This run uses the IHP SG13G2 PDK with a modified .lib file. The gates' delay, capacitance and power values were changed, so the results differ from those of the original IHP SG13G2. The other PDK files (.lef, .gds, wire RC) are unchanged.

**config.mk**
```make
export PLATFORM = ihp-sg13g2
export DESIGN_NAME = modo_jogo_controle_flat
export DESIGN_NICKNAME = d
export VERILOG_FILES = /design/src/rtl/modo_jogo_controle_if.sv /design/src/rtl/modo_jogo_controle.sv /design/src/flat_wrapper.sv
export SDC_FILE = /design/constraint.sdc
export NUM_CORES = 1
export LEC_CHECK = 0
export ABC_AREA = 1
export BUFFER_PORTS_ARGS = -buffer_cell sg13g2_buf_2
export CAP_MARGIN = 20
export CORE_UTILIZATION = 35
export CTS_CLUSTER_SIZE = 8
export DETAILED_ROUTE_END_ITERATION = 16
export LIB_FILES = /design/modified/sg13g2_stdcell_typ_1p20V_25C.lib
export MAX_ROUTING_LAYER = Metal4
export PLACE_DENSITY = 0.59
export SLEW_MARGIN = 20
export SYNTH_ARGS = -nofsm -noshare
export SYNTH_HDL_FRONTEND = slang
export SYNTH_SLANG_ARGS = --single-unit
```
**constraint.sdc**
```tcl
create_clock -name clock -period 2.3 [get_ports clock]
set_input_delay 0 -clock clock [delete_from_list [all_inputs] [get_ports clock]]
set_output_delay 0 -clock clock [all_outputs]
set_load 0.05 [all_outputs]
```
**src/rtl/modo_jogo_controle_if.sv**
```systemverilog
// Control bundle between the game controller and its datapath.
// The controller uses the master view; the datapath or player side uses the slave view.
interface modo_jogo_controle_if #(
    parameter int ADDR_W = 4
);
    logic              iniciar;
    logic              fimTF;
    logic              fimTempo;
    logic              tempo_mostra_ok;
    logic              nota_feita;
    logic              nota_correta;
    logic              tempo_correto;
    logic              tentar_dnv;
    logic              tentar_dnv_rep;
    logic [1:0]        modo;

    logic [ADDR_W-1:0] endereco;
    logic [ADDR_W-1:0] rodada;
    logic [2:0]        vidas;
    logic              zeraTF;
    logic              contaTF;
    logic              zeraTempo;
    logic              contaTempo;
    logic              zeraMetro;
    logic              contaMetro;
    logic              zeraR;
    logic              registraR;
    logic              toca;
    logic              ativa_leds;
    logic              leds_mem;
    logic              vez_jogador;
    logic              ganhou;
    logic              perdeu;
    logic [4:0]        db_estado;

    modport master (
        input  iniciar, fimTF, fimTempo, tempo_mostra_ok, nota_feita,
               nota_correta, tempo_correto, tentar_dnv, tentar_dnv_rep, modo,
        output endereco, rodada, vidas, zeraTF, contaTF, zeraTempo, contaTempo,
               zeraMetro, contaMetro, zeraR, registraR, toca, ativa_leds,
               leds_mem, vez_jogador, ganhou, perdeu, db_estado
    );

    modport slave (
        output iniciar, fimTF, fimTempo, tempo_mostra_ok, nota_feita,
               nota_correta, tempo_correto, tentar_dnv, tentar_dnv_rep, modo,
        input  endereco, rodada, vidas, zeraTF, contaTF, zeraTempo, contaTempo,
               zeraMetro, contaMetro, zeraR, registraR, toca, ativa_leds,
               leds_mem, vez_jogador, ganhou, perdeu, db_estado
    );
endinterface

```
**src/rtl/modo_jogo_controle.sv**
```systemverilog
// Moore controller for the music memory game: progressive, full-song and free-play modes,
// with a lives counter, round/note address counters and registered state-decoded outputs.
module modo_jogo_controle #(
    parameter int ADDR_W = 4,
    parameter int ULTIMA = 15,
    parameter int VIDAS  = 3
) (
    input logic                   clock,
    input logic                   reset,
    modo_jogo_controle_if.master  bus
);

    typedef enum logic [4:0] {
        INICIAL        = 5'h00,
        INICIALIZA     = 5'h01,
        INICIO_RODADA  = 5'h02,
        MOSTRA         = 5'h03,
        ESPERA_MOSTRA  = 5'h04,
        APAGA_MOSTRA   = 5'h05,
        INICIO_NOTA    = 5'h06,
        ESPERA_NOTA    = 5'h07,
        TOCA_NOTA      = 5'h08,
        COMPARA        = 5'h09,
        PROXIMA_NOTA   = 5'h0A,
        PROXIMA_RODADA = 5'h0B,
        ERROU          = 5'h0C,
        AGUARDA        = 5'h0D,
        GANHOU         = 5'h0E,
        DERROTA        = 5'h0F
    } state_t;

    typedef struct packed {
        logic zera_tf;
        logic conta_tf;
        logic zera_tempo;
        logic conta_tempo;
        logic zera_metro;
        logic conta_metro;
        logic zera_r;
        logic registra_r;
        logic toca;
        logic ativa_leds;
        logic leds_mem;
        logic vez_jogador;
        logic ganhou;
        logic perdeu;
    } ctrl_t;

    localparam logic [ADDR_W-1:0] LAST       = ADDR_W'(ULTIMA);
    localparam logic [ADDR_W-1:0] ONE        = ADDR_W'(1);
    localparam logic [2:0]        LIVES      = 3'(VIDAS);
    localparam logic [1:0]        MODO_PROG  = 2'd0;
    localparam logic [1:0]        MODO_FULL  = 2'd1;
    localparam logic [1:0]        MODO_LIVRE = 2'd2;

    state_t            state_q;
    state_t            state_d;
    ctrl_t             ctrl_q;
    logic [ADDR_W-1:0] endereco_q;
    logic [ADDR_W-1:0] rodada_q;
    logic [2:0]        vidas_q;
    logic [1:0]        modo_reg;
    logic [1:0]        modo_eff;

    // Mode 3 is not a game of its own; it plays exactly like progressive mode.
    assign modo_eff = (bus.modo == 2'd3) ? MODO_PROG : bus.modo;

    function automatic ctrl_t decode(input state_t s);
        ctrl_t c;
        c = '0;
        case (s)
            INICIAL:        c.zera_r = 1'b1;
            INICIALIZA:     begin c.zera_tf = 1'b1; c.zera_tempo = 1'b1; c.zera_metro = 1'b1; end
            INICIO_RODADA:  c.conta_tf = 1'b1;
            MOSTRA:         begin c.zera_tf = 1'b1; c.zera_metro = 1'b1; end
            ESPERA_MOSTRA:  begin
                c.conta_metro = 1'b1; c.toca = 1'b1; c.ativa_leds = 1'b1; c.leds_mem = 1'b1;
            end
            APAGA_MOSTRA:   c.conta_tf = 1'b1;
            INICIO_NOTA:    begin c.zera_tf = 1'b1; c.zera_tempo = 1'b1; c.zera_metro = 1'b1; end
            ESPERA_NOTA:    begin c.conta_tempo = 1'b1; c.vez_jogador = 1'b1; end
            TOCA_NOTA:      begin
                c.registra_r = 1'b1; c.conta_metro = 1'b1; c.toca = 1'b1; c.ativa_leds = 1'b1;
            end
            PROXIMA_NOTA:   begin c.zera_tempo = 1'b1; c.zera_metro = 1'b1; end
            ERROU:          begin c.zera_tempo = 1'b1; c.zera_metro = 1'b1; end
            AGUARDA:        c.perdeu = 1'b1;
            GANHOU:         c.ganhou = 1'b1;
            DERROTA:        c.perdeu = 1'b1;
            default:        c = '0;
        endcase
        return c;
    endfunction

    always_comb begin
        state_d = state_q;
        case (state_q)
            INICIAL:        if (bus.iniciar) state_d = INICIALIZA;
            INICIALIZA:     state_d = (modo_eff == MODO_LIVRE) ? INICIO_NOTA : INICIO_RODADA;
            INICIO_RODADA:  if (bus.fimTF) state_d = MOSTRA;
            MOSTRA:         state_d = ESPERA_MOSTRA;
            ESPERA_MOSTRA:  if (bus.tempo_mostra_ok)
                                state_d = (endereco_q == rodada_q) ? INICIO_NOTA : APAGA_MOSTRA;
            APAGA_MOSTRA:   if (bus.fimTF) state_d = MOSTRA;
            INICIO_NOTA:    state_d = ESPERA_NOTA;
            ESPERA_NOTA: begin
                // Free play has no timeout; iniciar is the only way out of it.
                if (modo_reg == MODO_LIVRE) begin
                    if (bus.iniciar)         state_d = INICIALIZA;
                    else if (bus.nota_feita) state_d = TOCA_NOTA;
                end else begin
                    if (bus.fimTempo)        state_d = ERROU;
                    else if (bus.nota_feita) state_d = TOCA_NOTA;
                end
            end
            TOCA_NOTA:      if (!bus.nota_feita)
                                state_d = (modo_reg == MODO_LIVRE) ? ESPERA_NOTA : COMPARA;
            COMPARA: begin
                if (!bus.nota_correta || !bus.tempo_correto) state_d = ERROU;
                else if (endereco_q == rodada_q)
                    state_d = (rodada_q == LAST) ? GANHOU : PROXIMA_RODADA;
                else                                         state_d = PROXIMA_NOTA;
            end
            PROXIMA_NOTA:   state_d = ESPERA_NOTA;
            PROXIMA_RODADA: state_d = INICIO_RODADA;
            ERROU:          state_d = (vidas_q <= 3'd1) ? DERROTA : AGUARDA;
            AGUARDA: begin
                if (bus.tentar_dnv_rep)  state_d = INICIO_RODADA;
                else if (bus.tentar_dnv) state_d = INICIO_NOTA;
            end
            GANHOU, DERROTA: if (bus.iniciar) state_d = INICIALIZA;
            default:        state_d = INICIAL;
        endcase
    end

    // Outputs are registered from the next state so they always match the current state code.
    always_ff @(posedge clock or negedge reset) begin
        if (!reset) begin
            state_q    <= INICIAL;
            ctrl_q     <= decode(INICIAL);
            endereco_q <= '0;
            rodada_q   <= '0;
            vidas_q    <= LIVES;
            modo_reg   <= MODO_PROG;
        end else begin
            state_q <= state_d;
            ctrl_q  <= decode(state_d);
            case (state_q)
                INICIALIZA: begin
                    modo_reg   <= modo_eff;
                    endereco_q <= '0;
                    vidas_q    <= LIVES;
                    rodada_q   <= (modo_eff == MODO_FULL) ? LAST : '0;
                end
                INICIO_RODADA, INICIO_NOTA: endereco_q <= '0;
                APAGA_MOSTRA:   if (bus.fimTF && endereco_q != LAST) endereco_q <= endereco_q + ONE;
                PROXIMA_NOTA:   if (endereco_q != LAST) endereco_q <= endereco_q + ONE;
                PROXIMA_RODADA: if (rodada_q != LAST) rodada_q <= rodada_q + ONE;
                ERROU:          if (vidas_q != 3'd0) vidas_q <= vidas_q - 3'd1;
                default: ;
            endcase
        end
    end

    assign bus.endereco    = endereco_q;
    assign bus.rodada      = rodada_q;
    assign bus.vidas       = vidas_q;
    assign bus.db_estado   = state_q;
    assign bus.zeraTF      = ctrl_q.zera_tf;
    assign bus.contaTF     = ctrl_q.conta_tf;
    assign bus.zeraTempo   = ctrl_q.zera_tempo;
    assign bus.contaTempo  = ctrl_q.conta_tempo;
    assign bus.zeraMetro   = ctrl_q.zera_metro;
    assign bus.contaMetro  = ctrl_q.conta_metro;
    assign bus.zeraR       = ctrl_q.zera_r;
    assign bus.registraR   = ctrl_q.registra_r;
    assign bus.toca        = ctrl_q.toca;
    assign bus.ativa_leds  = ctrl_q.ativa_leds;
    assign bus.leds_mem    = ctrl_q.leds_mem;
    assign bus.vez_jogador = ctrl_q.vez_jogador;
    assign bus.ganhou      = ctrl_q.ganhou;
    assign bus.perdeu      = ctrl_q.perdeu;

endmodule

```
**src/flat_wrapper.sv**
```systemverilog
// flat-port wrapper written by rule: the top's interface ports become plain ports
module modo_jogo_controle_flat 
#(
    parameter int ADDR_W = 4,
    parameter int ULTIMA = 15,
    parameter int VIDAS  = 3
)
  (clock, reset, bus_iniciar, bus_fimTF, bus_fimTempo, bus_tempo_mostra_ok, bus_nota_feita, bus_nota_correta, bus_tempo_correto, bus_tentar_dnv, bus_tentar_dnv_rep, bus_modo, bus_endereco, bus_rodada, bus_vidas, bus_zeraTF, bus_contaTF, bus_zeraTempo, bus_contaTempo, bus_zeraMetro, bus_contaMetro, bus_zeraR, bus_registraR, bus_toca, bus_ativa_leds, bus_leds_mem, bus_vez_jogador, bus_ganhou, bus_perdeu, bus_db_estado);
  modo_jogo_controle_if #(.ADDR_W(ADDR_W)) bus_i ();
  input logic clock;
  input logic reset;
  input wire logic [$bits(bus_i.iniciar)-1:0] bus_iniciar;
  input wire logic [$bits(bus_i.fimTF)-1:0] bus_fimTF;
  input wire logic [$bits(bus_i.fimTempo)-1:0] bus_fimTempo;
  input wire logic [$bits(bus_i.tempo_mostra_ok)-1:0] bus_tempo_mostra_ok;
  input wire logic [$bits(bus_i.nota_feita)-1:0] bus_nota_feita;
  input wire logic [$bits(bus_i.nota_correta)-1:0] bus_nota_correta;
  input wire logic [$bits(bus_i.tempo_correto)-1:0] bus_tempo_correto;
  input wire logic [$bits(bus_i.tentar_dnv)-1:0] bus_tentar_dnv;
  input wire logic [$bits(bus_i.tentar_dnv_rep)-1:0] bus_tentar_dnv_rep;
  input wire logic [$bits(bus_i.modo)-1:0] bus_modo;
  output wire logic [$bits(bus_i.endereco)-1:0] bus_endereco;
  output wire logic [$bits(bus_i.rodada)-1:0] bus_rodada;
  output wire logic [$bits(bus_i.vidas)-1:0] bus_vidas;
  output wire logic [$bits(bus_i.zeraTF)-1:0] bus_zeraTF;
  output wire logic [$bits(bus_i.contaTF)-1:0] bus_contaTF;
  output wire logic [$bits(bus_i.zeraTempo)-1:0] bus_zeraTempo;
  output wire logic [$bits(bus_i.contaTempo)-1:0] bus_contaTempo;
  output wire logic [$bits(bus_i.zeraMetro)-1:0] bus_zeraMetro;
  output wire logic [$bits(bus_i.contaMetro)-1:0] bus_contaMetro;
  output wire logic [$bits(bus_i.zeraR)-1:0] bus_zeraR;
  output wire logic [$bits(bus_i.registraR)-1:0] bus_registraR;
  output wire logic [$bits(bus_i.toca)-1:0] bus_toca;
  output wire logic [$bits(bus_i.ativa_leds)-1:0] bus_ativa_leds;
  output wire logic [$bits(bus_i.leds_mem)-1:0] bus_leds_mem;
  output wire logic [$bits(bus_i.vez_jogador)-1:0] bus_vez_jogador;
  output wire logic [$bits(bus_i.ganhou)-1:0] bus_ganhou;
  output wire logic [$bits(bus_i.perdeu)-1:0] bus_perdeu;
  output wire logic [$bits(bus_i.db_estado)-1:0] bus_db_estado;
  assign bus_i.iniciar = bus_iniciar;
  assign bus_i.fimTF = bus_fimTF;
  assign bus_i.fimTempo = bus_fimTempo;
  assign bus_i.tempo_mostra_ok = bus_tempo_mostra_ok;
  assign bus_i.nota_feita = bus_nota_feita;
  assign bus_i.nota_correta = bus_nota_correta;
  assign bus_i.tempo_correto = bus_tempo_correto;
  assign bus_i.tentar_dnv = bus_tentar_dnv;
  assign bus_i.tentar_dnv_rep = bus_tentar_dnv_rep;
  assign bus_i.modo = bus_modo;
  assign bus_endereco = bus_i.endereco;
  assign bus_rodada = bus_i.rodada;
  assign bus_vidas = bus_i.vidas;
  assign bus_zeraTF = bus_i.zeraTF;
  assign bus_contaTF = bus_i.contaTF;
  assign bus_zeraTempo = bus_i.zeraTempo;
  assign bus_contaTempo = bus_i.contaTempo;
  assign bus_zeraMetro = bus_i.zeraMetro;
  assign bus_contaMetro = bus_i.contaMetro;
  assign bus_zeraR = bus_i.zeraR;
  assign bus_registraR = bus_i.registraR;
  assign bus_toca = bus_i.toca;
  assign bus_ativa_leds = bus_i.ativa_leds;
  assign bus_leds_mem = bus_i.leds_mem;
  assign bus_vez_jogador = bus_i.vez_jogador;
  assign bus_ganhou = bus_i.ganhou;
  assign bus_perdeu = bus_i.perdeu;
  assign bus_db_estado = bus_i.db_estado;
  modo_jogo_controle #(.ADDR_W(ADDR_W), .ULTIMA(ULTIMA), .VIDAS(VIDAS)) u_core (.clock(clock), .reset(reset), .bus(bus_i));
endmodule
```
**ihp-sg13g2_excerpts/config.mk**
```make
# Excerpt of ihp-sg13g2/config.mk
# A value set with ?= is a default, which the design's own settings replace.
export DONT_USE_CELLS += \
sg13g2_lgcp_1 \
sg13g2_sighold \
sg13g2_slgcp_1 \
sg13g2_dfrbp_2
export IO_PLACER_V ?= Metal2
export IO_PLACER_H ?= Metal3
export MIN_ROUTING_LAYER    ?= Metal2
export MAX_ROUTING_LAYER    ?= Metal5
```
**ihp-sg13g2_excerpts/tech.lef**
```lef
# Excerpt of ihp-sg13g2/lef/sg13g2_tech.lef
LAYER Metal2
  TYPE ROUTING ;
  DIRECTION VERTICAL ;
  PITCH 0.48 ;
  WIDTH 0.20 ;
END Metal2
LAYER Metal3
  TYPE ROUTING ;
  DIRECTION HORIZONTAL ;
  PITCH 0.42 ;
  WIDTH 0.20 ;
END Metal3
LAYER Metal4
  TYPE ROUTING ;
  DIRECTION VERTICAL ;
  PITCH 0.48 ;
  WIDTH 0.20 ;
END Metal4
LAYER Metal5
  TYPE ROUTING ;
  DIRECTION HORIZONTAL ;
  PITCH 0.42 ;
  WIDTH 0.20 ;
END Metal5
# Excerpt of ihp-sg13g2/lef/sg13g2_stdcell.lef
SITE CoreSite
  CLASS CORE ;
  SIZE 0.48 BY 3.78 ;
END CoreSite
```
**ihp-sg13g2_excerpts/setRC.tcl**
```tcl
# Excerpt of ihp-sg13g2/setRC.tcl
# kohm/um and pF/um, for estimates until the routed wires are extracted.
set_layer_rc -layer Metal2 -resistance 2.53519E-03 -capacitance 1.69121E-04
set_layer_rc -layer Metal3 -resistance 1.54329E-03 -capacitance 1.82832E-04
set_layer_rc -layer Metal4 -resistance 6.31424E-04 -capacitance 1.66454E-04
set_layer_rc -layer Metal5 -resistance 6.84051E-04 -capacitance 8.57431E-05
set_wire_rc -signal -resistance 2.07259E-03 -capacitance 1.73072E-04
set_wire_rc -clock -resistance 2.48603E-03 -capacitance 1.44812E-04
```
**ihp-sg13g2_excerpts/modified/cells.lib**
```liberty
/* Modified .lib (not the original IHP SG13G2 values) */
/* Excerpt of the modified library that the flow read. Cells: for some kinds of gate, the type with
   the most instances after synthesis of the first run. It also covers part of the worst setup path
   after synthesis of the first run. Some of that path's arcs have their delay table, with only the
   index points near the path's slews and loads. Where several tables fit an arc's edges, the
   slowest sets its delay; tables that set no delay on this path are left out. Further tables are
   examples, with their first few index points only. Other cells, attributes and tables are omitted.
   */
/* /design/modified/sg13g2_stdcell_typ_1p20V_25C.lib (modified) */
library (sg13g2_stdcell_typ_1p20V_25C) {
  delay_model : table_lookup;
  capacitive_load_unit (1,pf);
  leakage_power_unit : "1pW";
  time_unit : "1ns";
  voltage_unit : "1V";
  nom_voltage : 1.2;
  power_lut_template (POWER_7x7ds1) {
    variable_1 : input_transition_time;
    variable_2 : total_output_net_capacitance;
  }
  lu_table_template (TIMING_DELAY_7x7ds1) {
    variable_1 : input_net_transition;
    variable_2 : total_output_net_capacitance;
  }
  power_lut_template (passive_POWER_7x1ds1) {
    variable_1 : input_transition_time;
  }
  cell (sg13g2_a21oi_1) {
    area : 9.072;
    cell_leakage_power : 52.6594;
    pin (Y) {
      direction : "output";
      function : "!((A1*A2)+B1)";
      max_capacitance : 0.3;
    }
    pin (A1) {
      direction : "input";
      capacitance : 0.0029235;
      rise_capacitance : 0.00289634;
      fall_capacitance : 0.00295066;
    }
    pin (A2) {
      direction : "input";
      capacitance : 0.00295801;
      rise_capacitance : 0.00300295;
      fall_capacitance : 0.00291307;
    }
    pin (B1) {
      direction : "input";
      capacitance : 0.00279194;
      rise_capacitance : 0.00286034;
      fall_capacitance : 0.00272356;
    }
  }
  cell (sg13g2_a21oi_2) {
    area : 14.5152;
    pin (Y) {
      direction : "output";
      function : "!((A1*A2)+B1)";
      max_capacitance : 0.6;
      timing () {
        related_pin : "B1";
        timing_sense : negative_unate;
        timing_type : combinational;
        when : "(A1 * !A2)";
        cell_rise (TIMING_DELAY_7x7ds1) {
          index_1 ("0.0186, 0.0966");
          index_2 ("0.001, 0.0468, 0.078");
          values ( \
            "0.0546709, 0.240989, 0.364116", \
            "0.0898338, 0.28891, 0.412353" \
          );
        }
      }
    }
    pin (A1) {
      direction : "input";
      capacitance : 0.00563865;
      rise_capacitance : 0.00558537;
      fall_capacitance : 0.00569192;
    }
    pin (A2) {
      direction : "input";
      capacitance : 0.00589787;
      rise_capacitance : 0.00598622;
      fall_capacitance : 0.00580952;
    }
    pin (B1) {
      direction : "input";
      capacitance : 0.00547091;
      rise_capacitance : 0.0056082;
      fall_capacitance : 0.0053336;
    }
  }
  cell (sg13g2_buf_1) {
    area : 7.2576;
    cell_leakage_power : 84.9441;
    pin (X) {
      direction : "output";
      function : "A";
      max_capacitance : 0.3;
    }
    pin (A) {
      direction : "input";
      capacitance : 0.00201442;
      rise_capacitance : 0.00204053;
      fall_capacitance : 0.0019883;
    }
  }
  cell (sg13g2_buf_16) {
    area : 45.36;
    pin (X) {
      direction : "output";
      function : "A";
      max_capacitance : 4.8;
      timing () {
        related_pin : "A";
        timing_sense : positive_unate;
        timing_type : combinational;
        cell_rise (TIMING_DELAY_7x7ds1) {
          index_1 ("0.174, 0.3294, 0.6408");
          index_2 ("0.001, 0.3744");
          values ( \
            "0.165236, 0.273291", \
            "0.214945, 0.328959", \
            "0.283262, 0.411604" \
          );
        }
      }
    }
    pin (A) {
      direction : "input";
      capacitance : 0.0151744;
      rise_capacitance : 0.0154289;
      fall_capacitance : 0.01492;
    }
  }
  cell (sg13g2_dfrbpq_1) {
    area : 48.9888;
    cell_leakage_power : 199.101;
    pin (Q) {
      direction : "output";
      function : "IQ";
      max_capacitance : 0.3;
      timing () {
        related_pin : "CLK";
        timing_sense : non_unate;
        timing_type : rising_edge;
        cell_rise (TIMING_DELAY_7x7ds1) {
          index_1 ("0.0186, 0.0966");
          index_2 ("0.0648, 0.108, 0.18");
          values ( \
            "0.360314, 0.488224, 0.701343", \
            "0.400871, 0.528866, 0.742121" \
          );
        }
      }
    }
    pin (CLK) {
      direction : "input";
      capacitance : 0.00315744;
      rise_capacitance : 0.00338506;
      fall_capacitance : 0.00289187;
      internal_power () {
        rise_power (passive_POWER_7x1ds1) {
          index_1 ("0.0186, 0.0966");
          values ( \
            "0.0197738, 0.0190823" \
          );
        }
      }
    }
    pin (D) {
      direction : "input";
      capacitance : 0.00161837;
      rise_capacitance : 0.00160686;
      fall_capacitance : 0.00162988;
    }
    pin (RESET_B) {
      direction : "input";
      capacitance : 0.00579879;
      rise_capacitance : 0.00581011;
      fall_capacitance : 0.00578935;
    }
    ff (IQ,IQN) {
      clear : "RESET_B'";
      clocked_on : "CLK";
      next_state : "D";
    }
  }
  cell (sg13g2_inv_1) {
    area : 5.4432;
    cell_leakage_power : 39.692;
    pin (Y) {
      direction : "output";
      function : "!(A)";
      max_capacitance : 0.3;
    }
    pin (A) {
      direction : "input";
      capacitance : 0.00312552;
      rise_capacitance : 0.00318193;
      fall_capacitance : 0.00306912;
    }
  }
  cell (sg13g2_inv_4) {
    area : 10.8864;
    pin (Y) {
      direction : "output";
      function : "!(A)";
      max_capacitance : 1.2;
      timing () {
        related_pin : "A";
        timing_sense : negative_unate;
        timing_type : combinational;
        cell_rise (TIMING_DELAY_7x7ds1) {
          index_1 ("0.0186, 0.0966, 0.174");
          index_2 ("0.001, 0.0936");
          values ( \
            "0.0245637, 0.124082", \
            "0.045667, 0.186431", \
            "0.0558172, 0.2357" \
          );
        }
      }
    }
    pin (A) {
      direction : "input";
      capacitance : 0.012231;
      rise_capacitance : 0.0124503;
      fall_capacitance : 0.0120116;
    }
  }
  cell (sg13g2_nand2_1) {
    area : 7.2576;
    cell_leakage_power : 34.1232;
    pin (Y) {
      direction : "output";
      function : "!(A*B)";
      max_capacitance : 0.3;
      timing () {
        related_pin : "A";
        timing_sense : negative_unate;
        timing_type : combinational;
        cell_fall (TIMING_DELAY_7x7ds1) {
          index_1 ("0.0186, 0.0966, 0.174");
          index_2 ("0.001, 0.0234");
          values ( \
            "0.0397971, 0.163867", \
            "0.0698692, 0.218591", \
            "0.08682, 0.265581" \
          );
        }
      }
      internal_power () {
        related_pin : "B";
        rise_power (POWER_7x7ds1) {
          index_1 ("0.0186, 0.0966");
          index_2 ("0.001, 0.0234");
          values ( \
            "0.00245523, 0.00264093", \
            "0.00226322, 0.00246959" \
          );
        }
      }
    }
    pin (A) {
      direction : "input";
      capacitance : 0.00277049;
      rise_capacitance : 0.00281053;
      fall_capacitance : 0.00273045;
    }
    pin (B) {
      direction : "input";
      capacitance : 0.002859;
      rise_capacitance : 0.00297219;
      fall_capacitance : 0.00274579;
    }
  }
  cell (sg13g2_nor2_1) {
    area : 7.2576;
    cell_leakage_power : 60.5342;
    pin (Y) {
      direction : "output";
      function : "!(A+B)";
      max_capacitance : 0.3;
      timing () {
        related_pin : "B";
        timing_sense : negative_unate;
        timing_type : combinational;
        cell_rise (TIMING_DELAY_7x7ds1) {
          index_1 ("0.0186, 0.0966, 0.174");
          index_2 ("0.001, 0.0234, 0.039");
          values ( \
            "0.047849, 0.226643, 0.348269", \
            "0.0787297, 0.274304, 0.396064", \
            "0.0954102, 0.319206, 0.442704" \
          );
        }
      }
      internal_power () {
        related_pin : "B";
        rise_power (POWER_7x7ds1) {
          index_1 ("0.0186, 0.0966, 0.174");
          index_2 ("0.001, 0.0234");
          values ( \
            "0.00246908, 0.0029309", \
            "0.00237688, 0.00265092", \
            "0.0025472, 0.00262647" \
          );
        }
      }
    }
    pin (A) {
      direction : "input";
      capacitance : 0.00291905;
      rise_capacitance : 0.00289169;
      fall_capacitance : 0.00294641;
    }
    pin (B) {
      direction : "input";
      capacitance : 0.0028023;
      rise_capacitance : 0.00287306;
      fall_capacitance : 0.00273153;
    }
  }
  cell (sg13g2_nor2_2) {
    area : 10.8864;
    pin (Y) {
      direction : "output";
      function : "!(A+B)";
      max_capacitance : 0.3;
      timing () {
        related_pin : "B";
        timing_sense : negative_unate;
        timing_type : combinational;
        cell_rise (TIMING_DELAY_7x7ds1) {
          index_1 ("0.0186, 0.0966");
          index_2 ("0.001, 0.0234");
          values ( \
            "0.0419322, 0.134078", \
            "0.0696396, 0.179877" \
          );
        }
      }
    }
    pin (A) {
      direction : "input";
      capacitance : 0.00557119;
      rise_capacitance : 0.0055273;
      fall_capacitance : 0.00561508;
    }
    pin (B) {
      direction : "input";
      capacitance : 0.00538015;
      rise_capacitance : 0.00552108;
      fall_capacitance : 0.00523921;
    }
  }
  cell (sg13g2_o21ai_1) {
    area : 9.072;
    cell_leakage_power : 79.7832;
    pin (Y) {
      direction : "output";
      function : "!((A1+A2)*B1)";
      max_capacitance : 0.3;
      timing () {
        related_pin : "A1";
        timing_sense : negative_unate;
        timing_type : combinational;
        cell_rise (TIMING_DELAY_7x7ds1) {
          index_1 ("0.0186, 0.0966, 0.174");
          index_2 ("0.001, 0.0234, 0.039");
          values ( \
            "0.0989254, 0.330968, 0.489856", \
            "0.141115, 0.378927, 0.538235", \
            "0.168548, 0.419972, 0.579863" \
          );
        }
      }
    }
    pin (A1) {
      direction : "input";
      capacitance : 0.00313554;
      rise_capacitance : 0.00322169;
      fall_capacitance : 0.0030494;
    }
    pin (A2) {
      direction : "input";
      capacitance : 0.00310676;
      rise_capacitance : 0.00328061;
      fall_capacitance : 0.0029329;
    }
    pin (B1) {
      direction : "input";
      capacitance : 0.00298496;
      rise_capacitance : 0.00306865;
      fall_capacitance : 0.00290127;
    }
  }
  cell (sg13g2_or2_1) {
    area : 9.072;
    cell_leakage_power : 73.5328;
    pin (X) {
      direction : "output";
      function : "(A+B)";
      max_capacitance : 0.3;
      timing () {
        related_pin : "A";
        timing_sense : positive_unate;
        timing_type : combinational;
        cell_rise (TIMING_DELAY_7x7ds1) {
          index_1 ("0.0186, 0.0966, 0.174");
          index_2 ("0.001, 0.0234");
          values ( \
            "0.0580577, 0.126011", \
            "0.0963363, 0.164829", \
            "0.121022, 0.19041" \
          );
        }
      }
    }
    pin (A) {
      direction : "input";
      capacitance : 0.00222187;
      rise_capacitance : 0.00221337;
      fall_capacitance : 0.00223037;
    }
    pin (B) {
      direction : "input";
      capacitance : 0.00206741;
      rise_capacitance : 0.00211406;
      fall_capacitance : 0.00202074;
    }
  }
  cell (sg13g2_tielo) {
    area : 7.2576;
    cell_leakage_power : 37.6012;
    pin (L_LO) {
      direction : "output";
      function : "0";
    }
  }
  cell (sg13g2_xnor2_1) {
    area : 14.5152;
    cell_leakage_power : 140.232;
    pin (Y) {
      direction : "output";
      function : "!(A^B)";
      max_capacitance : 0.3;
      timing () {
        related_pin : "A";
        timing_sense : non_unate;
        timing_type : combinational;
        cell_rise (TIMING_DELAY_7x7ds1) {
          index_1 ("0.0186, 0.0966");
          index_2 ("0.001, 0.0234, 0.039");
          values ( \
            "0.0587478, 0.201328, 0.298455", \
            "0.0884928, 0.23607, 0.333589" \
          );
        }
      }
    }
    pin (A) {
      direction : "input";
      capacitance : 0.00567801;
      rise_capacitance : 0.00571153;
      fall_capacitance : 0.00564449;
    }
    pin (B) {
      direction : "input";
      capacitance : 0.00513919;
      rise_capacitance : 0.00516071;
      fall_capacitance : 0.00511768;
    }
  }
}
```
# results with the modified .lib
== Yosys cells after proc, flatten, opt, wreduce, memory -nomap -nowiden ==
Cells that the tools add are included.

* Register bits: 31
* Bits in latches: 0
* RAM bits: 0
* Bits in read-only memories: 0
* Input port bits: 13
* Memories kept: 0

* Add/sub/neg operators: 3
* Multipliers: 0
* Div/mod/pow operators: 0
* Order comparisons: 1
* Eq/ne operators: 40
* Shift-type cells: 0
* Multiplexer cells: 39
* Bitwise logic cells: 0
* Reduce and logical (&&, ||, !) cells: 23

{| class="wikitable"
|+ Operators by type and width
! operator !! number
|-
| $eq 5x4->1 const B || 14
|-
| $mux 5 || 12
|-
| $pmux 5 s12 || 1
|-
| $eq 5x3->1 const B || 8
|-
| $eq 5x2->1 const B || 4
|-
| $mux 4 || 5
|-
| $pmux 4 s3 || 1
|-
| $mux 1 || 11
|-
| $eq 5x1->1 const B || 2
|-
| $logic_not 5->1 || 2
|-
| $reduce_or 2->1 || 5
|-
| $mux 3 || 3
|-
| $reduce_or 3->1 || 3
|-
| $add 4x1->4 const B || 2
|-
| $mux 2 || 4
|-
| $ne 2x1->1 const B || 4
|-
| $ne 4x4->1 const B || 2
|-
| $pmux 4 s2 || 1
|-
| $eq 2x2->1 const B || 3
|-
| $pmux 3 s2 || 1
|-
| $reduce_bool 3->1 || 2
|-
| $reduce_or 5->1 || 1
|-
| $eq 4x4->1 || 1
|-
| $eq 4x4->1 const B || 1
|-
| 10 further kinds || 13
|}

== Depth between registers and ports, before layout ==
Gate-level depths: netlist of the first run.

* Depth after elaboration: 8
* Depth in mapped cells: 15
* Mapped depth without buffers: 14

== Least setup slack after synthesis of the first run ==
Ideal clock, no wire load.

* Path type: reg2reg
* From: reg u_core.state_q[1], in the netlist u_core.bus.db_estado[1]
* To: reg u_core.ctrl_q, in the netlist u_core.bus.zeraTempo
* Setup time: 128 ps
* Arrival time: 1684 ps
* Required time: 2172 ps
* Setup slack: 488 ps
* Cell stages (with the launch flop): 14
* Buffers on the path: 1
* Clock period less this slack: 1812 ps
* Cell sequence: dfrbpq_1 -> buf_16 -> nor2_2 -> inv_4 -> nor2_2 -> a21oi_2 -> nand2_1 -> nor2_2 -> nand2_1 -> nor2b_2 -> nand2_2 -> nor2_1 -> nor2_2 -> nand2_1

* Cells in the longest elaborated chain, start to end: 7
* Elaborated cells between the ends (all ways): 36

{| class="wikitable"
|+ Ends and longest elaborated chain
! item !! line !! RTL
|-
| from (decl) || modo_jogo_controle.sv:56 || <nowiki>state_t state_q;</nowiki>
|-
| from (signal assigned) || modo_jogo_controle.sv:146 || <nowiki>state_q <= state_d;</nowiki>
|-
| $mux 5 || modo_jogo_controle.sv:110, modo_jogo_controle.sv:113 ||
|-
| $mux 5, on equally long branches || modo_jogo_controle.sv:112, modo_jogo_controle.sv:109 ||
|-
| $mux 5 || modo_jogo_controle.sv:108 || <nowiki>if (modo_reg == MODO_LIVRE) begin</nowiki>
|-
| $pmux 5 s12 (*) || modo_jogo_controle.sv:97 || <nowiki>case (state_q)</nowiki>
|-
| $eq 5x4->1, or another cell as far along || modo_jogo_controle.sv:71 || <nowiki>case (s)</nowiki>
|-
| $reduce_or 4->1 (no source line) (*) || n/a ||
|-
| $mux 1 (*) || modo_jogo_controle.sv:71 ||
|-
| to (signal assigned) || modo_jogo_controle.sv:140 || <nowiki>ctrl_q <= decode(INICIAL);</nowiki>
|-
| to (signal assigned) || modo_jogo_controle.sv:147 || <nowiki>ctrl_q <= decode(state_d);</nowiki>
|-
| to (decl) || modo_jogo_controle.sv:58 || <nowiki>ctrl_t ctrl_q;</nowiki>
|}

Every way passes the cells marked *; elsewhere a longest branch is shown, timed or not.
A chain may end at the register's enable or synchronous reset.

== Final worst setup path of the first run ==
* From: reg u_core.state_q[3], in the netlist u_core.bus.db_estado[3]
* To: reg u_core.ctrl_q, in the netlist u_core.bus.zeraTempo

* Elaborated cells between the ends (all ways): 36

{| class="wikitable"
|+ RTL lines
! item !! line !! RTL
|-
| $eq 5x4->1, or another cell as far along || modo_jogo_controle.sv:97 ||
|-
| $reduce_or 3->1 (no source line) or $reduce_or 2->1 (tied branches) || n/a ||
|-
| $pmux 5 s12 (*) || modo_jogo_controle.sv:97 ||
|-
| named net u_core.state_d[1] || modo_jogo_controle.sv:57 || <nowiki>state_t state_d;</nowiki>
|-
| $eq 5x4->1, or another cell as far along || modo_jogo_controle.sv:71 ||
|-
| $reduce_or 4->1 (no source line) (*) || n/a ||
|-
| $mux 1 (*) || modo_jogo_controle.sv:71 ||
|}

Mark *: on every way through the listed nets, which the timed path passes. The rest lies on a longest branch.

== The excerpt's cells in the synthesized netlist of the first run ==
{| class="wikitable"
|+ Instances and area
! library cell !! number !! total area (um^2)
|-
| nand2_1 || 54 || 391.9
|-
| nor2_1 || 33 || 239.5
|-
| inv_1 || 30 || 163.3
|-
| dfrbpq_1 || 28 || 1371.7
|-
| nor2_2 || 19 || 206.8
|-
| a21oi_1 || 8 || 72.6
|-
| o21ai_1 || 7 || 63.5
|-
| xnor2_1 || 4 || 58.1
|-
| buf_1 || 4 || 29.0
|-
| inv_4 || 3 || 32.7
|-
| buf_16 || 2 || 90.7
|-
| or2_1 || 2 || 18.1
|-
| a21oi_2 || 1 || 14.5
|-
| tielo || 1 || 7.3
|-
| types not in the excerpt (14) || 57 || 600.4
|-
| all cells || 253 || 3360.1
|}

== Slew, load and delay along the worst setup path after synthesis of the first run ==
Ideal clock, no wire load.

* Path type: reg2reg
* Launch clock arrival: 0.0000 ns

{| class="wikitable"
|+ Arc by arc
! library cell !! arc !! transitions !! input slew (ns) !! fanout !! load (pF) !! arc delay (ns)
|-
| dfrbpq_1 || CLK to Q || rise to rise || 0.0000 || 2 || 0.0654 || 0.3525
|-
| buf_16 || A to X || rise to rise || 0.2906 || 8 || 0.0408 || 0.2145
|-
| nor2_2 || A to Y || rise to fall || 0.0514 || 3 || 0.0200 || 0.0850
|-
| inv_4 || A to Y || fall to rise || 0.1334 || 4 || 0.0142 || 0.0733
|-
| nor2_2 || B to Y || rise to fall || 0.0602 || 4 || 0.0131 || 0.0686
|-
| a21oi_2 || B1 to Y || fall to rise || 0.0556 || 2 || 0.0059 || 0.0921
|-
| nand2_1 || B to Y || rise to fall || 0.0767 || 1 || 0.0052 || 0.0961
|-
| nor2_2 || B to Y || fall to rise || 0.0691 || 1 || 0.0028 || 0.0683
|-
| nand2_1 || A to Y || rise to fall || 0.0535 || 1 || 0.0053 || 0.0792
|-
| nor2b_2 || A to Y || fall to rise || 0.0638 || 9 || 0.0319 || 0.1893
|-
| nand2_2 || B to Y || rise to fall || 0.2032 || 4 || 0.0109 || 0.1368
|-
| nor2_1 || B to Y || fall to rise || 0.0859 || 1 || 0.0055 || 0.1135
|-
| nor2_2 || B to Y || rise to fall || 0.1020 || 2 || 0.0055 || 0.0664
|-
| nand2_1 || B to Y || fall to rise || 0.0427 || 1 || 0.0016 || 0.0479
|}

* Arrival time: 1.6835 ns
* Required time: 2.1717 ns
* Setup slack: 0.4882 ns

# results with the modified .lib
==> summary.txt, run 1 <==
Run status
  – Outcome: complete, no violations

Floorplanning
  – TAP cells: 0
  – Top Ports: 43
  – Core Rows: 25
  – Initial cell density of the core: 36.49%
  – Die area: 0.01769 sq mm
  – Horiz. Die Dim: 133.0 um
  – Core ar.: 0.009208 sq mm
  – Die Span Y: 133.0 um

Place
  – Final HPWL DP: 5422 um
  – Placed insts: 294
  – GPL Wtd Cong: 0.5932
  – IO buf count: 41

STA
  – RSZ-0062 raised after global routing: false
  – Final Hold Viols: 0
  – Max-fanout violation count: 0
  – Final number of setup-violating endpoints: 0
  – Final Max Slew Viols: 0
  – Slew headroom: 85.83%
  – TNS Setup: 0 ns
  – Measured slew at the worst slew-check pin: 0.3553 ns
  – Tmin final: 1.995 ns
  – Setup Skew: 0.005745 ns
  – Fmax: 501.3 MHz
  – Hold slack: 0.04174 ns
  – Final period util: 86.73%

Worst setup path
  – Worst EP required: 2.46 ns
  – Reg2reg setup slack: 0.31 ns
  – Setup Crit Path Kind: reg2reg
  – CP Launch Type: flop
  – Worst-path fanout max: 5
  – Critical Path AT: 2.16 ns
  – Worst setup EP type: flop

Clock network
  – Clock Latency Late Sink: 0.29 ns
  – Hold buffer count at CTS: 0
  – CTS Sinks: 28
  – Cts repair resizes: 0
  – Clk root buf: buf_4
  – H-tree level count: 2
  – Setup repair bufs after CTS: 0
  – TritonCTS clock tree: built
  – Reg clk slew, reported paths: 0.08 ns
  – Clock Path Buffers: 2
  – Num CTS Buffers: 5

Route
  – Post-route DRC: 0
  – DR iter-0 viols: 85
  – Vias/cell: 5.398
  – Drt wl/cell: 21.53 um
  – Metal3 WL: 2852 um
  – Detail Route Antenna Nets: 0
  – Metal4 wire len: 170 um
  – WL Metal2: 3412 um
  – Drt total wl: 6436 um
  – Drt first pass iters: 4
  – Via count: 1614
  – Highest Signal Layer: Metal4

Finish
  – Antenna Cells: 0
  – Fill cells: 606
  – Syn-to-layout area delta: 10.48%
  – NumNets Final: 314
  – Post-Layout Cell Count: 299
  – Share of cells above drive strength 1: 28.76%

Global routing
  – GRT Total Usage: 7.334%
  – First-pass GRT wire length: 10350 um
  – Initial antenna violation count: 0
  – Overflow after GRT: 0
  – Number of global-route vias before repair: 1720
  – Largest net degree at the start of global routing: 9

Run
  – Maxcap violations: 0

Synth
  – Sequential-to-total area share from yosys stat: 40.82%
  – Cell Area, Synth: 0.003360 sq mm
  – Synth cell types: 28
  – Area contributors post-synth: dfrbpq_1 41%, nand2_1 12%, nor2_1 7.1%
  – Yosys top cell area share: 40.82%
  – Synth Instances: 253
  – Primary FF master, synth: dfrbpq_1
  – Yosys top cell by area: dfrbpq_1
  – Syn_nets: 266
  – Synth Register Bits: 28
  – Yosys warns: 1
  – Syn avg cell area: 13.28 sq um

Pwr
  – Leak: 226.7 nW
  – Total power: 3.439 mW
  – Max VDD drop: 0.01106 V
  – PD cells: 926.3 mW/mm^2

Worst hold path
  – Min-delay worst type: in2async
[per-stage QoR]
step,setup WS [ns],utilization (%),instance area [sq um]
after CTS,0.3041,40.32,3712
after global routing,0.05201,40.32,3712
after floorplan,0.4882,-,3360
after detailed placement,0.3467,39.53,3640
after global placement,0.3864,39.53,3640
final,0.3052,40.32,3712
[layer usage]
layer | global-route usage (%) | up-vias
Metal5 | - | -
Metal4 | 0.1602 | 0
Metal3 | 8.509 | 27
Metal2 | 12.95 | 695
Metal1 | - | 892
[cells in the final DEF (no fill, tap or decap), drive strengths merged]
master,count
nor2,52
xnor2,4
nand3,18
inv,36
dfrbpq,28
a21oi,9
or2,2
a22oi,5
a21o,2
nor2b,3
nand2b,9
buf,53
nand2,65
or3,1
tielo,1
xor2,2
o21ai,7
nor3,2
[path summary, 6_finish.rpt]
check | depth (start not counted) | to | start
min in group clock | 4 | u_core.modo_reg[1] | bus_modo[0]
setup / recovery | 14 | u_core.bus.zeraTempo | u_core.bus.db_estado[3]
max in group asynchronous | 2 | u_core.bus.db_estado[1] | reset
setup reg to reg | 14 | u_core.bus.zeraTempo | u_core.bus.db_estado[3]
hold / removal | 1 | u_core.bus.ganhou | reset
hold reg to reg | 2 | u_core.bus.vidas[2] | u_core.bus.vidas[2]
[power breakdown]
| part | internal, mW | switching, mW |
|---|---|---|
| Clock | 0.119 | 0.104 |
| Sequential | 1.68 | 0.109 |
| Combinational | 0.541 | 0.881 |
[synth_stat cells, drive strengths merged (3+ instances only)]
cell type and instances:
inv 36, nor2 52, nor2b 3, dfrbpq 28
a22oi 5, nand2 65, buf 7, xnor2 4
o21ai 7, nand3 18, a21oi 9, nand2b 9
[worst max-delay path, cell delays in order, from the launching register on]
cell and delay (ns):
dfrbpq_1 0.26, buf_1 0.29, inv_8 0.09, nand2_2 0.06, nor2_2 0.09, nand2_2 0.07
nor2_2 0.05, inv_1 0.10, nand2_1 0.10, nor2_2 0.09, nand3_1 0.27, nand2_2 0.15
nor2_2 0.08, nor2_2 0.10, nand2_1 0.08
[area by class of cell]
class | count | area, sq um | share of cell area [%]
tie cells | 1 | 7.258 | 0.1955
inverters | 36 | 228.6 | 6.158
clock buffers | 5 | 72.58 | 1.955
multi-input cells | 181 | 1609 | 43.35
flip-flops and latches | 28 | 1372 | 36.95
repair buffers | 48 | 422.8 | 11.39
[cell families after synthesis]
kind of cell / count (synthesis) / synth area share (%)
other: 1 / 0.2160
AO/OA/AOI/OAI: 23 / 6.852
flip-flops: 28 / 40.82
AND/OR/NAND/NOR: 152 / 38.45
buffers and inverters: 43 / 11.07
XOR/XNOR: 6 / 2.592
No activity file was read; power rests on OpenSTA's default activity.
==> run 2: changes to the inputs <==
- MAX_ROUTING_LAYER: Metal4 -> unset
# results with the modified .lib
==> run 2 against run 1 <==
Effect of this change:
- non-clock buffer count is the same
- final area unchanged
- clock skew decreased by 0.0011 ns
- wire length rose by 0.16%
- register-to-register slack barely moved
- via count decreased by 0.12%
- sequential share of layout area unchanged
- total power about the same
- maximum frequency barely moved
- flip-flop and latch count stayed put
- first-iteration DRC count up 4.7%
- global-route usage down 2.1 points
==> summary.txt, run 2 (synthesized netlist as in run 1, its figures left out) <==
Run status
  – Outcome: complete, no violations (unchanged)

Finish
  – Antenna Cells: 0 (unchanged)
  – Commonest non-fill, non-tap cells in the layout: 54 x nand2_1, 41 x buf_2, 33 x nor2_1 (unchanged)
  – Share of cells above drive strength 1: 28.76% (unchanged)
  – Commonest non-fill, non-tap cell in the layout: nand2_1 (unchanged)
  – Fill cells: 606 (unchanged)
  – Multi-input logic area: 0.001609 sq mm (unchanged)
  – NumNets Final: 314 (unchanged)
  – Layout Utilization: 40.32% (unchanged)
  – Register Area: 0.001372 sq mm (unchanged)
  – Syn-to-layout area delta: 10.48% (unchanged)

Global routing
  – Initial antenna violation count: 0 (unchanged)
  – Overflow after GRT: 0 (unchanged)
  – First-pass GRT wire length: 10320 um (was 10350 um)
  – Largest net degree at the start of global routing: 9 (unchanged)
  – GRT Total Usage: 5.262% (was 7.334%)
  – Number of global-route vias before repair: 1699 (was 1720)

Worst setup path
  – Reg2reg setup slack: 0.31 ns (about the same)
  – Worst path most repeated cell: nor2_2 (unchanged)
  – Setup Crit Path Kind: reg2reg (unchanged)
  – Crit-path slowest cell: buf_1 (unchanged)
  – Crit path max-delay family: simple AND/OR/NAND/NOR gates (unchanged)
  – Critical Path AT: 2.16 ns (about the same)
  – Worst setup EP type: flop (unchanged)
  – CP cell instances: buf_1, inv_8, nand2_2, nor2_2, nand2_2, nor2_2, inv_1, nand2_1, nor2_2, nand3_1, nand2_2, nor2_2, nor2_2, nand2_1 (unchanged)
  – Number of buffers and inverters on the critical path: 3 (unchanged)
  – Worst EP required: 2.46 ns (about the same)
  – Worst-path fanout max: 5 (unchanged)
  – CP Launch Type: flop (unchanged)
  – CP max stage delay: 0.29 ns (about the same)

STA
  – Fmax: 501.7 MHz (was 501.3 MHz)
  – TNS Setup: 0 ns (unchanged)
  – Setup Skew: 0.004665 ns (was 0.005745 ns)
  – Max-fanout violation count: 0 (unchanged)
  – Final Hold Viols: 0 (unchanged)
  – Measured slew at the worst slew-check pin: 0.3530 ns (was 0.3553 ns)
  – Final Max Slew Viols: 0 (unchanged)
  – Slew headroom: 85.92% (was 85.83%)
  – Final period util: 86.66% (was 86.73%)
  – Tmin final: 1.993 ns (was 1.995 ns)
  – Final number of setup-violating endpoints: 0 (unchanged)
  – RSZ-0062 raised after global routing: false (unchanged)

Route
  – Post-route DRC: 0 (unchanged)
  – Drt first pass iters: 4 (unchanged)
  – Via count: 1612 (was 1614)
  – Drt total wl: 6446 um (was 6436 um)
  – Metal4 wire len: 123 um (was 170 um)
  – Detail Route Antenna Nets: 0 (unchanged)
  – Metal3 WL: 2873 um (was 2852 um)
  – WL Metal2: 3450 um (was 3412 um)
  – Vias/cell: 5.391 (was 5.398)
  – DR iter-0 viols: 89 (was 85)
  – Drt wl/cell: 21.56 um (was 21.53 um)

Clock network
  – Num CTS Buffers: 5 (unchanged)
  – Clk root buf: buf_4 (unchanged)
  – Clock Path Buffers: 2 (unchanged)
  – Cts repair resizes: 0 (unchanged)
  – Setup repair bufs after CTS: 0 (unchanged)
  – Clock Latency Late Sink: 0.29 ns (about the same)
  – H-tree level count: 2 (unchanged)
  – TritonCTS clock tree: built (unchanged)
  – CTS Sinks: 28 (unchanged)
  – Hold buffer count at CTS: 0 (unchanged)
  – Reg clk slew, reported paths: 0.07 ns (was 0.08 ns)

Floorplanning
  – Top Ports: 43 (unchanged)
  – Die Span Y: 133.0 um (unchanged)
  – Horiz. Die Dim: 133.0 um (unchanged)
  – Core ar.: 0.009208 sq mm (unchanged)
  – Die area: 0.01769 sq mm (unchanged)
  – Initial cell density of the core: 36.49% (unchanged)
  – TAP cells: 0 (unchanged)
  – Core Rows: 25 (unchanged)

Pwr
  – Leak: 226.7 nW (unchanged)
  – Max VDD drop: 0.01102 V (was 0.01106 V)
  – Total power: 3.442 mW (was 3.439 mW)
  – PD cells: 927.2 mW/mm^2 (was 926.3 mW/mm^2)

Place
  – GPL Wtd Cong: 0.4806 (was 0.5932)
  – IO buf count: 41 (unchanged)
  – Final HPWL DP: 5422 um (unchanged)

Worst hold path
  – Min-delay worst type: in2async (unchanged)

Run
  – Maxcap violations: 0 (unchanged)
[run 2: cell counts in the layout (fill, tap and decap cells not counted)]
No cell type changed its count.
[run 2: report_power, final]
part           internal, mW  switching, mW
Clock                 0.119          0.104
Combinational         0.541          0.883
Sequential             1.68          0.110
Total                  2.34           1.10
[run 2: path summary, 6_finish.rpt]
check                                              from                 endpoint  cells past startpoint
worst min register to register      u_core.bus.vidas[2]      u_core.bus.vidas[2]                      2
worst min-delay path                              reset        u_core.bus.ganhou                      1
worst max-delay path            u_core.bus.db_estado[3]     u_core.bus.zeraTempo                     14
max in group asynchronous                         reset  u_core.bus.db_estado[1]                      2
worst max register to register  u_core.bus.db_estado[3]     u_core.bus.zeraTempo                     14
min in group clock                          bus_modo[0]       u_core.modo_reg[1]                      4
[run 2: worst register-to-register path, stage delays in order, from the launching register on]
cell and delay [ns]:
dfrbpq_1 0.26, buf_1 0.29, inv_8 0.09, nand2_2 0.06
nor2_2 0.09, nand2_2 0.07, nor2_2 0.05, inv_1 0.10
nand2_1 0.10, nor2_2 0.09, nand3_1 0.26, nand2_2 0.15
nor2_2 0.08, nor2_2 0.10, nand2_1 0.08
[run 2: stage by stage]
| stage | worst slack (ns) | hold slack [ns] | std cells | cell area [sq um] |
|---|---|---|---|---|
| 5_1_grt | 0.06254 | 0.03838 | 299 | 3712 |
| 4_1_cts | 0.3041 | 0.05055 | 299 | 3712 |
| 3_3_place_gp | 0.3864 | 0.3343 | 294 | 3640 |
| 6_report | 0.3067 | 0.04672 | 299 | 3712 |
| 2_1_floorplan | 0.4882 | 0.1038 | 253 | 3360 |
| 3_5_place_dp | 0.3467 | 0.3436 | 294 | 3640 |
[run 2: area by class of cell]
cell class / instances / share of cell area (%)
Multi-Input combinational cell: 181 / 43.35
Sequential cell: 28 / 36.95
Timing Repair Buffer: 48 / 11.39
Inverter: 36 / 6.158
Clock buffer: 5 / 1.955
Tie cell: 1 / 0.1955
[run 2: routing by layer]
metal   global-route usage (%)  up-vias  part of all wire (%)
Metal1                       -      893                     -
Metal5                       0        -                     0
Metal4                  0.1602        0                   1.9
Metal3                   8.509       19                    45
Metal2                   12.92      700                    54
==> run 3: changes to the inputs <==
- CELL_PAD_IN_SITES_DETAIL_PLACEMENT: unset -> 0
- CELL_PAD_IN_SITES_GLOBAL_PLACEMENT: unset -> 1
- PLACE_DENSITY: 0.59 -> 0.73
# results with the modified .lib
==> run 3 against run 2 <==
Effect of this change:
- die area is the same
- critical path depth shrank 3
- sequential share of layout area is the same
- flip-flop and latch count is the same
- hold slack lost 0.0080 ns
- register-to-register slack is essentially flat
- count of clock-buffer cells in the layout is the same
- global-route usage grew 0.17 points
- wire length grew 2.9%
- non-clock buffer count is the same
- final area is the same
- largest power group unchanged
==> summary.txt, run 3 (synthesized netlist as in run 1, its figures left out) <==
Finish
  – Multi-input logic area: 0.001609 sq mm (unchanged)
  – Antenna Cells: 0 (unchanged)
  – Commonest non-fill, non-tap cell in the layout: nand2_1 (unchanged)
  – Fill cells: 620 (was 606)
  – Layout Utilization: 40.32% (unchanged)
  – Commonest non-fill, non-tap cells in the layout: 54 x nand2_1, 41 x buf_2, 33 x nor2_1 (unchanged)
  – Share of cells above drive strength 1: 28.76% (unchanged)
  – NumNets Final: 314 (unchanged)
  – Register Area: 0.001372 sq mm (unchanged)
  – Syn-to-layout area delta: 10.48% (unchanged)

Clock network
  – Num CTS Buffers: 5 (unchanged)
  – Cts repair resizes: 0 (unchanged)
  – H-tree level count: 2 (unchanged)
  – Clk root buf: buf_4 (unchanged)
  – Clock Latency Late Sink: 0.29 ns (about the same)
  – CTS Sinks: 28 (unchanged)
  – Reg clk slew, reported paths: 0.08 ns (was 0.07 ns)
  – Setup repair bufs after CTS: 0 (unchanged)
  – Hold buffer count at CTS: 0 (unchanged)
  – TritonCTS clock tree: built (unchanged)
  – Clock Path Buffers: 2 (unchanged)

STA
  – RSZ-0062 raised after global routing: false (unchanged)
  – Tmin final: 1.988 ns (was 1.993 ns)
  – Final Hold Viols: 0 (unchanged)
  – TNS Setup: 0 ns (unchanged)
  – Measured slew at the worst slew-check pin: 0.3633 ns (was 0.3530 ns)
  – Final number of setup-violating endpoints: 0 (unchanged)
  – Setup Skew: 0.007486 ns (was 0.004665 ns)
  – Slew headroom: 85.51% (was 85.92%)
  – Fmax: 502.9 MHz (was 501.7 MHz)
  – Final Max Slew Viols: 0 (unchanged)
  – Max-fanout violation count: 0 (unchanged)
  – Final period util: 86.45% (was 86.66%)

Floorplanning
  – Horiz. Die Dim: 133.0 um (unchanged)
  – Core Rows: 25 (unchanged)
  – Die area: 0.01769 sq mm (unchanged)
  – Top Ports: 43 (unchanged)
  – Core ar.: 0.009208 sq mm (unchanged)
  – Initial cell density of the core: 36.49% (unchanged)
  – TAP cells: 0 (unchanged)
  – Die Span Y: 133.0 um (unchanged)

Place
  – GPL Wtd Cong: 0.4725 (was 0.4806)
  – IO buf count: 41 (unchanged)
  – Final HPWL DP: 5638 um (was 5422 um)

Worst setup path
  – Worst EP required: 2.46 ns (about the same)
  – CP max stage delay: 0.34 ns (was 0.29 ns)
  – Number of buffers and inverters on the critical path: 2 (was 3)
  – FF-to-FF Start: u_core.bus.db_estado[2] (was u_core.bus.db_estado[3])
  – CP Launch Type: flop (unchanged)
  – CP cell instances: buf_1, nand2_1, nor2_1, a21oi_2, nand2_1, nor2_2, inv_1, nand3_1, nor2_2, nor2_2, nand2_1 (was buf_1, inv_8, nand2_2, nor2_2, nand2_2, nor2_2, inv_1, nand2_1, nor2_2, nand3_1, nand2_2, nor2_2, nor2_2, nand2_1)
  – Worst-path fanout max: 7 (was 5)
  – Worst setup EP type: flop (unchanged)
  – Critical Path AT: 2.14 ns (was 2.16 ns)
  – Worst r2r dst: u_core.bus.zeraMetro (was u_core.bus.zeraTempo)
  – Crit path max-delay family: simple AND/OR/NAND/NOR gates (unchanged)
  – Crit-path slowest cell: dfrbpq_1 (was buf_1)
  – Reg2reg setup slack: 0.31 ns (about the same)
  – Setup Crit Path Kind: reg2reg (unchanged)
  – R2R cell count: 11 (was 14)

Route
  – Vias/cell: 5.441 (was 5.391)
  – Metal3 WL: 3024 um (was 2873 um)
  – Drt total wl: 6635 um (was 6446 um)
  – Drt wl/cell: 22.19 um (was 21.56 um)
  – DR iter-0 viols: 82 (was 89)
  – Drt first pass iters: 4 (unchanged)
  – Via count: 1627 (was 1612)
  – Detail Route Antenna Nets: 0 (unchanged)
  – WL Metal2: 3535 um (was 3450 um)
  – Post-route DRC: 0 (unchanged)
  – Metal4 wire len: 76 um (was 123 um)

Run status
  – Outcome: complete, no violations (unchanged)

Global routing
  – Initial antenna violation count: 0 (unchanged)
  – First-pass GRT wire length: 10670 um (was 10320 um)
  – Largest net degree at the start of global routing: 9 (unchanged)
  – GRT Total Usage: 5.429% (was 5.262%)
  – Overflow after GRT: 0 (unchanged)
  – Number of global-route vias before repair: 1727 (was 1699)

Worst hold path
  – Min-delay worst type: in2async (unchanged)

Pwr
  – Leak: 225.1 nW (was 226.7 nW)
  – PD cells: 930.4 mW/mm^2 (was 927.2 mW/mm^2)
  – Max VDD drop: 0.007754 V (was 0.01102 V)

Run
  – Maxcap violations: 0 (unchanged)
-- run 3: cell counts in the layout (fill, tap and decap cells not counted) --
Identical to the previous run, type by type.
-- run 3: area by class of cell --
type / count / share of cell area [%]
clock buffers: 5 / 1.955
repair buffers: 48 / 11.39
multi-input cells: 181 / 43.35
inverters: 36 / 6.158
flip-flops and latches: 28 / 36.95
tie cells: 1 / 0.1955
-- run 3: stage by stage --
step | cells | area [sq um] | power (mW) | hold WS, ns | worst slack, ns
after floorplan | 253 | 3360 | 2.959 | 0.1038 | 0.4882
after CTS | 299 | 3712 | 3.478 | 0.03829 | 0.2938
final | 299 | 3712 | 3.454 | 0.03869 | 0.3117
after global placement | 294 | 3640 | 3.258 | 0.3458 | 0.3208
after detailed placement | 294 | 3640 | 3.262 | 0.3435 | 0.3369
after global routing | 299 | 3712 | 3.650 | 0.03355 | 0.1328
-- run 3: how the worst max path moves through the flow --
stage	startpoint	endpoint	cells past startpoint
after floorplan	u_core.bus.db_estado[1]	u_core.bus.zeraTempo	13
after global placement	u_core.bus.db_estado[2]	u_core.bus.zeraMetro	11
after detailed placement	u_core.bus.db_estado[2]	u_core.bus.zeraTempo	11
after CTS	u_core.bus.db_estado[2]	u_core.bus.zeraMetro	11
after global routing	u_core.bus.db_estado[3]	u_core.bus.zeraMetro	12
final	u_core.bus.db_estado[2]	u_core.bus.zeraMetro	11
-- run 3: routing by layer --
layer   part of all wire [%]  vias up  global-route usage, %
Metal1                     -      893                      -
Metal2                    53      722                  13.19
Metal3                    46       12                  9.012
Metal4                   1.1        0                      0
Metal5                     0        -                      0
-- run 3: power breakdown --
part	internal (mW)	switching, mW
clock	0.119	0.105
sequential	1.68	0.115
combinational	0.541	0.890
